**config.mk**
```make
export PLATFORM = asap7
export DESIGN_NAME = vdp_cpu_port
export DESIGN_NICKNAME = d
export VERILOG_FILES = /design/src/rtl/vdp_cpu_pkg.sv /design/src/rtl/pin_sync_filter.sv /design/src/rtl/vdp_cpu_port.sv
export SDC_FILE = /design/constraint.sdc
export NUM_CORES = 1
export LEC_CHECK = 0
export BUFFER_PORTS_ARGS = -buffer_cell BUFx2_ASAP7_75t_R
export CELL_PAD_IN_SITES_DETAIL_PLACEMENT = 2
export CELL_PAD_IN_SITES_GLOBAL_PLACEMENT = 2
export CORE_UTILIZATION = 36
export CORNER = BC
export DETAILED_ROUTE_END_ITERATION = 10
export PLACE_DENSITY = 0.8
export SYNTH_ARGS = -nofsm -noshare
export SYNTH_HDL_FRONTEND = slang
export SYNTH_SLANG_ARGS = --single-unit
```
**constraint.sdc**
```tcl
# times in ps, capacitances in fF
create_clock -name clk -period 200 [get_ports clk]
set_input_delay 60 -clock clk [delete_from_list [all_inputs] [get_ports clk]]
set_output_delay 60 -clock clk [all_outputs]
set_load 3 [all_outputs]
```
**src/rtl/vdp_cpu_pkg.sv**
```systemverilog
// Shared types for the VDP CPU port: detector FSM states and the access queue entry.
package vdp_cpu_pkg;

    localparam int VDP_ADDR_W = 2;
    localparam int VDP_DATA_W = 8;

    typedef enum logic {
        ST_IDLE = 1'b0,
        ST_HELD = 1'b1
    } vdp_state_t;

    // Field widths follow the default port widths of vdp_cpu_port.
    typedef struct packed {
        logic                  wrt;
        logic [VDP_ADDR_W-1:0] adr;
        logic [VDP_DATA_W-1:0] dat;
    } vdp_entry_t;

endpackage

```
**src/rtl/pin_sync_filter.sv**
```systemverilog
// Two-flop synchroniser followed by an agreement filter: the output follows the
// synchronised pin only after FILTER_LEN consecutive samples that differ from it.
module pin_sync_filter #(
    parameter int FILTER_LEN = 3
) (
    input  logic clk,
    input  logic reset,
    input  logic pin_i,
    output logic filt_o
);

    localparam int CNT_W = (FILTER_LEN > 1) ? $clog2(FILTER_LEN) : 1;
    localparam logic [CNT_W-1:0] CNT_RELOAD = CNT_W'(FILTER_LEN - 1);

    logic             s1_q, s2_q, filt_q;
    logic [CNT_W-1:0] cnt_q;

    // Everything presets to the inactive level so a pin low at release pays full latency.
    always_ff @(posedge clk) begin
        if (reset) begin
            s1_q   <= 1'b1;
            s2_q   <= 1'b1;
            filt_q <= 1'b1;
            cnt_q  <= CNT_RELOAD;
        end else begin
            s1_q <= pin_i;
            s2_q <= s1_q;
            if (s2_q == filt_q) begin
                cnt_q <= CNT_RELOAD;
            end else if (cnt_q == '0) begin
                filt_q <= s2_q;
                cnt_q  <= CNT_RELOAD;
            end else begin
                cnt_q <= cnt_q - CNT_W'(1);
            end
        end
    end

    assign filt_o = filt_q;

endmodule

```
**src/rtl/vdp_cpu_port.sv**
```systemverilog
// CPU-side port of the VDP: filters async strobes, queues one access per strobe,
// and issues the queue head to the core with a req/ack handshake.
//   state   | meaning
//   ST_IDLE | waiting for exactly one filtered strobe to go low
//   ST_HELD | access captured; waiting for the strobe pair to change
module vdp_cpu_port
    import vdp_cpu_pkg::*;
#(
    parameter int ADDR_W     = VDP_ADDR_W,
    parameter int DATA_W     = VDP_DATA_W,
    parameter int FILTER_LEN = 3,
    parameter int FIFO_DEPTH = 4
) (
    input  logic                        clk,
    input  logic                        reset,
    input  logic                        csr_n,
    input  logic                        csw_n,
    input  logic [ADDR_W-1:0]           mode,
    input  logic [DATA_W-1:0]           cd_in,
    output logic                        req,
    output logic                        wrt,
    output logic [ADDR_W-1:0]           adr,
    output logic [DATA_W-1:0]           dbo,
    input  logic                        ack,
    input  logic [DATA_W-1:0]           dbi,
    output logic [DATA_W-1:0]           rd_data,
    output logic                        rd_valid,
    output logic                        overflow,
    output logic [$clog2(FIFO_DEPTH):0] level
);

    localparam int PTR_W = $clog2(FIFO_DEPTH);
    localparam int LVL_W = PTR_W + 1;
    localparam logic [LVL_W-1:0] LVL_FULL = LVL_W'(FIFO_DEPTH);

    logic              csr_f, csw_f;
    logic [ADDR_W-1:0] mode_f;

    pin_sync_filter #(.FILTER_LEN(FILTER_LEN)) u_csr (
        .clk(clk), .reset(reset), .pin_i(csr_n), .filt_o(csr_f));
    pin_sync_filter #(.FILTER_LEN(FILTER_LEN)) u_csw (
        .clk(clk), .reset(reset), .pin_i(csw_n), .filt_o(csw_f));

    for (genvar gi = 0; gi < ADDR_W; gi++) begin : g_mode
        pin_sync_filter #(.FILTER_LEN(FILTER_LEN)) u_mode (
            .clk(clk), .reset(reset), .pin_i(mode[gi]), .filt_o(mode_f[gi]));
    end

    vdp_state_t state_q, state_d;
    logic [1:0] cap_q, cap_d;
    logic       push;
    vdp_entry_t push_ent;

    assign push_ent = {~csw_f, mode_f, cd_in};

    always_comb begin
        state_d = state_q;
        cap_d   = cap_q;
        push    = 1'b0;
        case (state_q)
            ST_IDLE: begin
                // Both strobes low together is ambiguous and ignored.
                if (csr_f ^ csw_f) begin
                    push    = 1'b1;
                    cap_d   = {csr_f, csw_f};
                    state_d = ST_HELD;
                end
            end
            ST_HELD: begin
                if ({csr_f, csw_f} != cap_q) state_d = ST_IDLE;
            end
            default: state_d = ST_IDLE;
        endcase
    end

    vdp_entry_t       mem_q [FIFO_DEPTH];
    logic [PTR_W-1:0] wr_ptr_q, rd_ptr_q;
    logic [LVL_W-1:0] level_q, level_d;
    logic             full, pop, push_ok, drop;
    vdp_entry_t       ent_q, ent_d;
    logic             req_q, req_d;
    logic [DATA_W-1:0] rd_data_q;
    logic             rd_valid_q, overflow_q;

    assign full    = (level_q == LVL_FULL);
    assign pop     = req_q & ack;
    assign push_ok = push & (~full | pop);
    assign drop    = push & full & ~pop;

    always_comb begin
        level_d = level_q;
        if (push_ok && !pop)      level_d = level_q + LVL_W'(1);
        else if (pop && !push_ok) level_d = level_q - LVL_W'(1);
    end

    // The presented entry is refilled in the ack cycle so consecutive entries issue without a gap.
    always_comb begin
        req_d = req_q;
        ent_d = ent_q;
        if (!req_q) begin
            if (level_q != '0) begin
                req_d = 1'b1;
                ent_d = mem_q[rd_ptr_q];
            end
        end else if (ack) begin
            if (level_q > LVL_W'(1))  ent_d = mem_q[rd_ptr_q + PTR_W'(1)];
            else if (push_ok)         ent_d = push_ent;
            else                      req_d = 1'b0;
        end
    end

    always_ff @(posedge clk) begin
        if (push_ok) mem_q[wr_ptr_q] <= push_ent;
    end

    always_ff @(posedge clk) begin
        if (reset) begin
            state_q    <= ST_IDLE;
            cap_q      <= 2'b11;
            wr_ptr_q   <= '0;
            rd_ptr_q   <= '0;
            level_q    <= '0;
            req_q      <= 1'b0;
            ent_q      <= '0;
            rd_data_q  <= '0;
            rd_valid_q <= 1'b0;
            overflow_q <= 1'b0;
        end else begin
            state_q    <= state_d;
            cap_q      <= cap_d;
            level_q    <= level_d;
            req_q      <= req_d;
            ent_q      <= ent_d;
            rd_valid_q <= pop & ~ent_q.wrt;
            overflow_q <= overflow_q | drop;
            if (push_ok) wr_ptr_q <= wr_ptr_q + PTR_W'(1);
            if (pop)     rd_ptr_q <= rd_ptr_q + PTR_W'(1);
            if (pop && !ent_q.wrt) rd_data_q <= dbi;
        end
    end

    assign req      = req_q;
    assign wrt      = ent_q.wrt;
    assign adr      = ent_q.adr;
    assign dbo      = ent_q.dat;
    assign rd_data  = rd_data_q;
    assign rd_valid = rd_valid_q;
    assign overflow = overflow_q;
    assign level    = level_q;

endmodule
```
==> results.toml, run 1 <==
[run_status]
status = "complete, no violations"

[routing]
m4_length_um = 88
dr_total_vias = 4801
wl_m3_um = 793
drtIter0Drc = 68
highest_layer = "M5"
wl_m2_um = 624
via_per_inst = 6.72
postRouteAntennaNets = 0
dr.pass1.iters = 4
wl_um = 1560
drc_errors = 0
wl_per_cell_um = 2.19

[grt]
grt_pass1_vias = 4881
grt_max_degree = 29
grt_usage_pct = 7.74
grt_overflow = 0
grt_pass1_wl_um = 2460

[power]
finalPower_w = 0.00254
p_int_w = 0.00171
p_leak_nw = 52.9
seq_power_share_pct = 39.2
power_frac_comb_pct = 42.3
clockPowerShare_pct = 18.5
p_sw_share_pct = 32.7
peakVddDrop_mv = 6.07
power_switching_w = 0.000831
power_density_nw_per_um2 = 32200

[floorplanning]
fp-row-count = 51
start_util_pct = 36.4
die_y_um = 15.9
core_area_um2 = 190
die_w_um = 15.9
dieArea_um2 = 252
num_io_pins = 48

[sta]
drv_slew = 0
period_needed_ps = 196
maxSlewHeadroom_pct = 76.1
fin_ws_ps = 4.20
finalHoldViolCount = 0
worst_pin_slew_ps = 76.4
timing.fmax_mhz = 5110
post-route-period-util_pct = 97.9
setup_viol = 0
setup_tns_ps = 0
skew_ps = 4.44

[placed_design]
numPlacedInstances = 692
placed_area_um2 = 76.4
io_buffers = 47
hpwl_um = 1110
gp_congestion = 0.550
place_ws_ps = -8.23

[yosys]
synthTopCellsByArea = "DFFHQNx1 41%, NAND2x1 9.8%, OA21x2 7.8%, AO21x1 6.6%, OA211x2 5.2%"
synth_compound_area_share_pct = 25.1
synth_top_area_cell = "DFFHQNx1"
synth.distinct_cells = 28
ys_seq_area_share_pct = 41.2
avgSynthCellArea_um2 = 0.128
netlist_area_um2 = 69.3
synth-xor-area-share_pct = 4.19
netlist.area_leader.share_pct = 41.2
synthesis.instances = 542
synth_seq_cells = 98
synth_nets = 565
synthSimpleGateAreaFrac_pct = 21.4
synth_comb_area_leader = "compound AO/OA/AOI/OAI gates"
synth_fa_ha_area_share_pct = 0
ys_warn_count = 1

[setup_path]
critPathMaxStageDelay_ps = 47
crit_path_cell_trace = "BUFx3 > OA211x2 > OR4x1 > BUFx6f > NAND2x1 > OA21x2"
crit_path_top_delay_cell = "DFFHQNx2"
crit_type = "reg2reg"
crit_fanout = 10
worstSetupPathDepth = 6
end_kind = "flop"
path_buf_inv = 2
worstSetupStartpointType = "flop"
worstPathArrival_ps = 237
required_ps = 241
rr_worst_depth = 6
cp_top_family = "flip-flops"

[run]
drv_cap = 0

[clocking]
numCtsBuffers = 9
cts_hold_buffers = 0
cts_sinks = 98
cts_tree = "built"
clk_pin_slew_ps = 22
cts_buffer_depth = 2
clk_latency_ps = 50
cts-root-buf = "BUFx4"
htreeDepth = 3

[worst_hold_path]
holdCritPathClass = "in2reg"
holdPathStages = 2

[cells_and_area]
antenna_cells = 0
layout_common_cells = "97 x DFFHQNx1, 78 x NAND2x1, 59 x INVx1"
design_area_um2 = 79.0
area_growth_pct = 14.0
drive_above_1_share_pct = 41.2
nets = 630
layout_commonest_cell = "DFFHQNx1"
fillers = 1177
final-instance-count-excl-fill = 714
[timing repair]
item                                    CTS  global route
gates resized for setup                   5             1
setup buffers                             3             3
endpoints found under the setup margin    2             3
[synthesized netlist by cell type]
library cell / n
AO22x1: 2
OR4x2: 1
OR2x2: 4
AND2x2: 38
OR4x1: 3
XNOR2x2: 17
DFFHQNx1: 98
BUFx6f: 5
OA21x2: 53
INVx1: 61
AO32x1: 1
INVx2: 2
OA211x2: 31
AO21x1: 52
AO221x1: 7
AOI21x1: 7
OR3x1: 9
AOI22x1: 7
AND3x1: 21
BUFx2: 21
XOR2x1: 1
AOI221x1: 2
BUFx3: 6
NAND2x2: 1
NOR2x1: 12
AOI211x1: 1
AND4x1: 1
NAND2x1: 78
[sequential cells by signal, indices dropped and copies added, names as in the netlist, 3 cells and up, named ones only]
register / cells
dbo: 8
mem_q: 44
g_mode.u_mode.cnt_q: 4
rd_data: 8
level: 3
[logic make-up after synthesis]
kind of cell / after synthesis
xor+xnor: 18
compound gates: 163
buf+inv: 95
simple gates: 168
flops: 98
[power groups by stage]
stage                     Clock, W  Sequential [W]  Combinational (W)
after floorplan                  0         0.00102           0.000836
after global placement           0         0.00103            0.00102
after detailed placement         0         0.00103            0.00103
after CTS                 0.000480        0.000997            0.00107
after global routing      0.000499         0.00100            0.00113
final                     0.000471        0.000997            0.00108
[per-stage QoR]
| stage | hold WS (ps) | util, % |
|---|---|---|
| 5_1_grt | 19.8 | 41.5 |
| 2_1_floorplan | 30.4 | - |
| 3_3_place_gp | 30.6 | 40.2 |
| 6_report | 22.8 | 41.5 |
| 4_1_cts | 20.8 | 41.3 |
| 3_5_place_dp | 30.8 | 40.2 |
[per-layer routing]
layer  up-vias  global-route usage (%)
M1        1927                       -
M2        2682                    16.7
M3         156                    16.5
M4          36                    1.77
M5           0                    2.57
M6           0                       0
M7           -                       0
[final timing paths]
check	start	end	slack [ps]
setup / recovery	req	mem_q[1][4]	4
hold / removal	csw_n	u_csw.s1_q	23
setup reg to reg	req	mem_q[1][4]	4
hold reg to reg	u_csw.s1_q	u_csw.s2_q	31
[layout make-up]
cell class / count / area, µm² / share of cell area [%]
multi-input cells: 349 / 35.1 / 44.5
flip-flops and latches: 98 / 28.6 / 36.2
repair buffers: 86 / 7.54 / 9.54
well taps: 102 / 2.97 / 3.77
inverters: 63 / 2.81 / 3.56
clock buffers: 16 / 1.92 / 2.44
Note: power is estimated with default switching activity, not from simulation.
==> inputs of run 2 (changes only) <==
CORE_ASPECT_RATIO = 1.1   (was unset)
==> results.toml, run 2 (synthesis results as in run 1) <==
[run_status]
status = "complete, no violations"

[cells_and_area]
antenna_cells = 0
regArea_um2 = 28.6
design_area_um2 = 79.4
nets = 628
layout_common_cells = "97 x DFFHQNx1, 78 x NAND2x1, 59 x INVx1"
drive_above_1_share_pct = 41.1
fillers = 1185
top_register = "mem_q"
final-instance-count-excl-fill = 716
layout_commonest_cell = "DFFHQNx1"
multi_input_area_um2 = 35.2
largest_reg_flops = 44
area_growth_pct = 14.6

[routing]
wl_per_cell_um = 2.18
wl_m2_um = 635
dr.pass1.iters = 3
drc_errors = 0
dr_total_vias = 4727
drtIter0Drc = 115
wl_m3_um = 807
via_per_inst = 6.60
wl_um = 1560
m4_length_um = 81
postRouteAntennaNets = 0

[setup_path]
critPathMaxStageDelay_ps = 42
cp_top_family = "flip-flops"
crit_type = "reg2out"
crit_path_top_delay_cell = "DFFHQNx1"
path_common_cell = "BUFx3"
path_buf_inv = 3
worstSetupStartpointType = "flop"
required_ps = 140
crit_path_cell_trace = "BUFx3 > INVx1 > BUFx3"
worstPathArrival_ps = 134
end_kind = "output pin"
crit_fanout = 2

[run]
drv_cap = 0

[sta]
finalHoldViolCount = 0
rsz0062_at_grt = "no"
timing.fmax_mhz = 5140
worst_pin_slew_ps = 72.0
fin_ws_ps = 5.59
setup_viol = 0
drv_slew = 0
setup_tns_ps = 0
skew_ps = 4.02
maxSlewHeadroom_pct = 77.5
period_needed_ps = 194
post-route-period-util_pct = 97.2

[floorplanning]
fp-row-count = 53
dieArea_um2 = 252
start_util_pct = 36.7
num_io_pins = 48
die_y_um = 16.6
die_w_um = 15.2
core_area_um2 = 189

[grt]
grt_pass1_vias = 4868
grtUsagem4_pct = 1.52
busiest_layer = "M2"
gr-usage-m3_pct = 16.6
grt_pass1_wl_um = 2470
grt_usage_pct = 7.74
grt_max_degree = 29
grt_overflow = 0
m2_usage_pct = 17.0

[placed_design]
hpwl_um = 1100
numPlacedInstances = 696
placed_area_um2 = 76.7
place_ws_ps = -7.48
gp_congestion = 0.528
io_buffers = 47

[clocking]
clk_pin_slew_ps = 24
cts_sinks = 98
clk_latency_ps = 50
cts_buffer_depth = 2
htreeDepth = 3
numCtsBuffers = 9
cts-root-buf = "BUFx4"
cts_tree = "built"

[power]
power_density_nw_per_um2 = 32400
peakVddDrop_mv = 6.75
p_leak_nw = 53.3
finalPower_w = 0.00257

[worst_hold_path]
holdCritPathClass = "in2reg"
-- run 2: cell count changes in the layout (fill, tap and decap cells not counted), moves of 2 or more --
cell and change:
BUFx2 -4, BUFx6f +2, INVx3 +2, BUFx12 +3
BUFx3 -3, BUFx4f -3
-- run 2: worst reg2reg max path, stage by stage, from the launching register on --
cell and delay [ps]:
DFFHQNx1 42, BUFx3 18, BUFx3 15, NAND2x1 14, AND2x2 36, AOI221x1 26
OR3x1 26, AO21x1 16
-- run 2: worst paths after layout --
check             slack, ps                  start  depth (start not counted)               endpoint
hold / removal           21                  csr_n                          2             u_csr.s1_q
setup / recovery          6               level[1]                          3               level[1]
setup reg to reg          7               level[1]                          7                 adr[1]
hold reg to reg          31  g_mode[1].u_mode.s1_q                          1  g_mode[1].u_mode.s2_q
-- run 2: what timing repair did --
item | CTS | global route
setup endpoints to repair | 3 | 14
hold buffers | 0 | 0
setup buffers | 4 | 1
resized for setup | 6 | 3
-- run 2: metrics by stage --
stage	util (%)	hold slack (ps)
detailed placement	40.7	30.9
CTS	42.1	18.4
floorplan	-	30.4
global route	42.1	17.0
global placement	40.7	30.6
finish	42.1	20.6
-- run 2: layout make-up --
class	count	area share, %
well taps	106	3.89
clock inverters	4	0.826
multi-input cells	349	44.3
clock buffers	12	2.04
flip-flops and latches	98	36.0
inverters	63	3.56
repair buffers	84	9.43
-- run 2: power breakdown --
group | internal, W | switching, W
sequential | 0.000909 | 0.0000869
clock | 0.000228 | 0.000279
combinational | 0.000566 | 0.000500
-- run 2: routing by layer --
| metal | vias to the layer above | part of all wire (%) |
|---|---|---|
| M5 | 0 | 2.4 |
| M2 | 2639 | 41 |
| M1 | 1923 | - |
| M4 | 34 | 5.2 |
| M7 | - | 0 |
| M3 | 131 | 52 |
| M6 | 0 | 0 |
==> inputs of run 3 (changes only) <==
CORE_UTILIZATION = 35   (was 36)
PLACE_DENSITY = 0.78   (was 0.8)
SYNTH_HIERARCHICAL = 1   (was unset)
SYNTH_MINIMUM_KEEP_SIZE = 0   (was unset)
==> results.toml, run 3 <==
[grt]
grt_usage_pct = 7.76
grt_max_degree = 25
grt_overflow = 0
grt_pass1_vias = 4898
grt_pass1_wl_um = 2550

[cells_and_area]
nets = 648
top_register = "mem_q"
largest_reg_flops = 44
final-instance-count-excl-fill = 738
drive_above_1_share_pct = 42.4
layout_commonest_cell = "DFFHQNx1"
layout_common_cells = "97 x DFFHQNx1, 88 x NAND2x1, 74 x INVx1"
design_area_um2 = 81.3
area_growth_pct = 17.0
antenna_cells = 0
final_util_pct = 41.6

[placed_design]
numPlacedInstances = 705
io_buffers = 47
hpwl_um = 1100
placed_area_um2 = 76.8
gp_congestion = 0.541
place_ws_ps = -9.90

[yosys]
avgSynthCellArea_um2 = 0.127
synthTopCellsByArea = "DFFHQNx1 41%, NAND2x1 11%, OA21x2 6.9%, OA211x2 5.2%, AO21x1 5.0%"
synthSimpleGateAreaFrac_pct = 22.2
synth_nets = 572
ys_seq_area_share_pct = 41.1
ys.flop_type = "DFFHQNx1"
synth_compound_area_share_pct = 23.5
synth-xor-area-share_pct = 4.09
synth.most_common_cell = "DFFHQNx1"
synth_commonest_cells = "98 x DFFHQNx1, 91 x NAND2x1, 76 x INVx1"
synth_comb_area_leader = "compound AO/OA/AOI/OAI gates"
synth_seq_cells = 98
synth.distinct_cells = 31
synthesis.instances = 549
synth_top_area_cell = "DFFHQNx1"
netlist.area_leader.share_pct = 41.1
ys_warn_count = 36
synth_fa_ha_area_share_pct = 0
netlist_area_um2 = 69.5
ys_async_sr_fraction_pct = 0

[floorplanning]
fp-row-count = 54
core_area_um2 = 195
start_util_pct = 35.6
num_io_pins = 48
die_w_um = 15.4
die_y_um = 16.8
dieArea_um2 = 259

[routing]
wl_m2_um = 703
dr_total_vias = 5001
m4_length_um = 85
wl_m3_um = 837
wl_um = 1670
dr.pass1.iters = 4
via_per_inst = 6.78
drtIter0Drc = 85
postRouteAntennaNets = 0
drc_errors = 0
wl_per_cell_um = 2.26

[sta]
setup_viol = 7
post-route-period-util_pct = 101
maxSlewHeadroom_pct = 80.1
rsz0062_at_grt = "yes"
period_needed_ps = 202
skew_ps = 5.24
drv_slew = 0
fin_ws_ps = -2.03
worst_pin_slew_ps = 63.8
timing.fmax_mhz = 4950
finalHoldViolCount = 0
worst_hold_slack_ps = 19.4

[run_status]
violations = "negative setup slack"
status = "finished with violations"

[setup_path]
crit_type = "reg2reg"
reg2reg_setup_slack_ps = -2
r2r_start = "req"
end_kind = "flop"
crit_fanout = 5
rr_worst_depth = 7
worstSetupStartpointType = "flop"
required_ps = 242
timing.rr.end = "mem_q[3][10]"
worstPathArrival_ps = 244

[clocking]
cts_tree = "built"
clk_latency_ps = 52
htreeDepth = 3
cts_sinks = 98
clk_pin_slew_ps = 25
cts_hold_buffers = 0
cts_buffer_depth = 2
numCtsBuffers = 9
cts-root-buf = "BUFx4"

[power]
p_leak_nw = 58.6
power_density_nw_per_um2 = 29900
peakVddDrop_mv = 6.39

[worst_hold_path]
holdPathStages = 2
hold_end = "u_csr/s1_q"
min-delay-start = "csr_n"
holdCritPathClass = "in2reg"

[run]
drv_cap = 0
[run 3: changes by cell type in the layout (fill, tap and decap cells not counted), sizes merged, moves of 10 or more]
cell   previous run  this run
OR3               9        20
AO21             52        40
BUF              96       107
INV              66        85
AO32              1        12
AO222             0        10
NAND2            79        91
[run 3: worst max-delay path, cell delays in order (launching register included)]
cell and delay [ps]:
DFFHQNx1 48, INVx4 11, BUFx6f 13, AOI211x1 26, OR4x2 47, BUFx6f 20
NAND2x1 9, OA21x2 16
[run 3: report_power, final]
part	leakage (nW)	switching [W]	internal, W
logic	42.6	0.000428	0.000474
registers	14.0	0.0000751	0.000899
clock network	2.04	0.000286	0.000271
[run 3: worst max-delay path by stage]
stage / endpoint / cells past startpoint / from
6_report: mem_q[3][10] / 7 / req
5_1_grt: mem_q[1][6] / 7 / req
4_1_cts: level[0] / 3 / level[0]
3_5_place_dp: dbo[3] / 7 / ack
3_3_place_gp: dbo[3] / 7 / ack
2_1_floorplan: mem_q[3][10] / 7 / u_csw/filt_o
[run 3: through the flow]
stage,setup TNS (ps),total power [W]
floorplan,0,0.00166
global placement,-156,0.00181
detailed placement,-255,0.00183
CTS,0,0.00242
global route,-123,0.00250
finish,-5.94,0.00243
[run 3: repair_timing]
action / in CTS / in global routing
resized for setup: 9 / 10
gates cloned: 1 / 3
pin swaps: 0 / 1
setup buffers: 6 / 7
endpoints found under the setup margin: 4 / 43
[run 3: cells by family (layout without fill, tap and decap cells)]
family,Yosys count,in the layout
buffers and inverters,111,192
xor gates and xnor gates,17,17
AOI/OAI and AO/OA,148,148
and+or+nand+nor,175,175
DFF,98,98
[run 3: cell type report]
cell class / count / area (µm²)
clock buffer: 12 / 1.91
tap: 108 / 3.15
inverter: 81 / 3.69
fill: 1230 / 114
clock inverter: 4 / 0.437
timing repair buffer: 95 / 8.70
multi-input combinational: 340 / 34.8
sequential: 98 / 28.6
[run 3: metal layers]
layer  up-vias  part of all wire, %  global-route usage [%]
M1        1958                    -                       -
M2        2836                   42                    17.3
M3         165                   50                    16.3
M4          42                  5.1                    1.75
M5           0                  2.6                    2.27
M6           0                    0                       0
M7           -                    0                       0
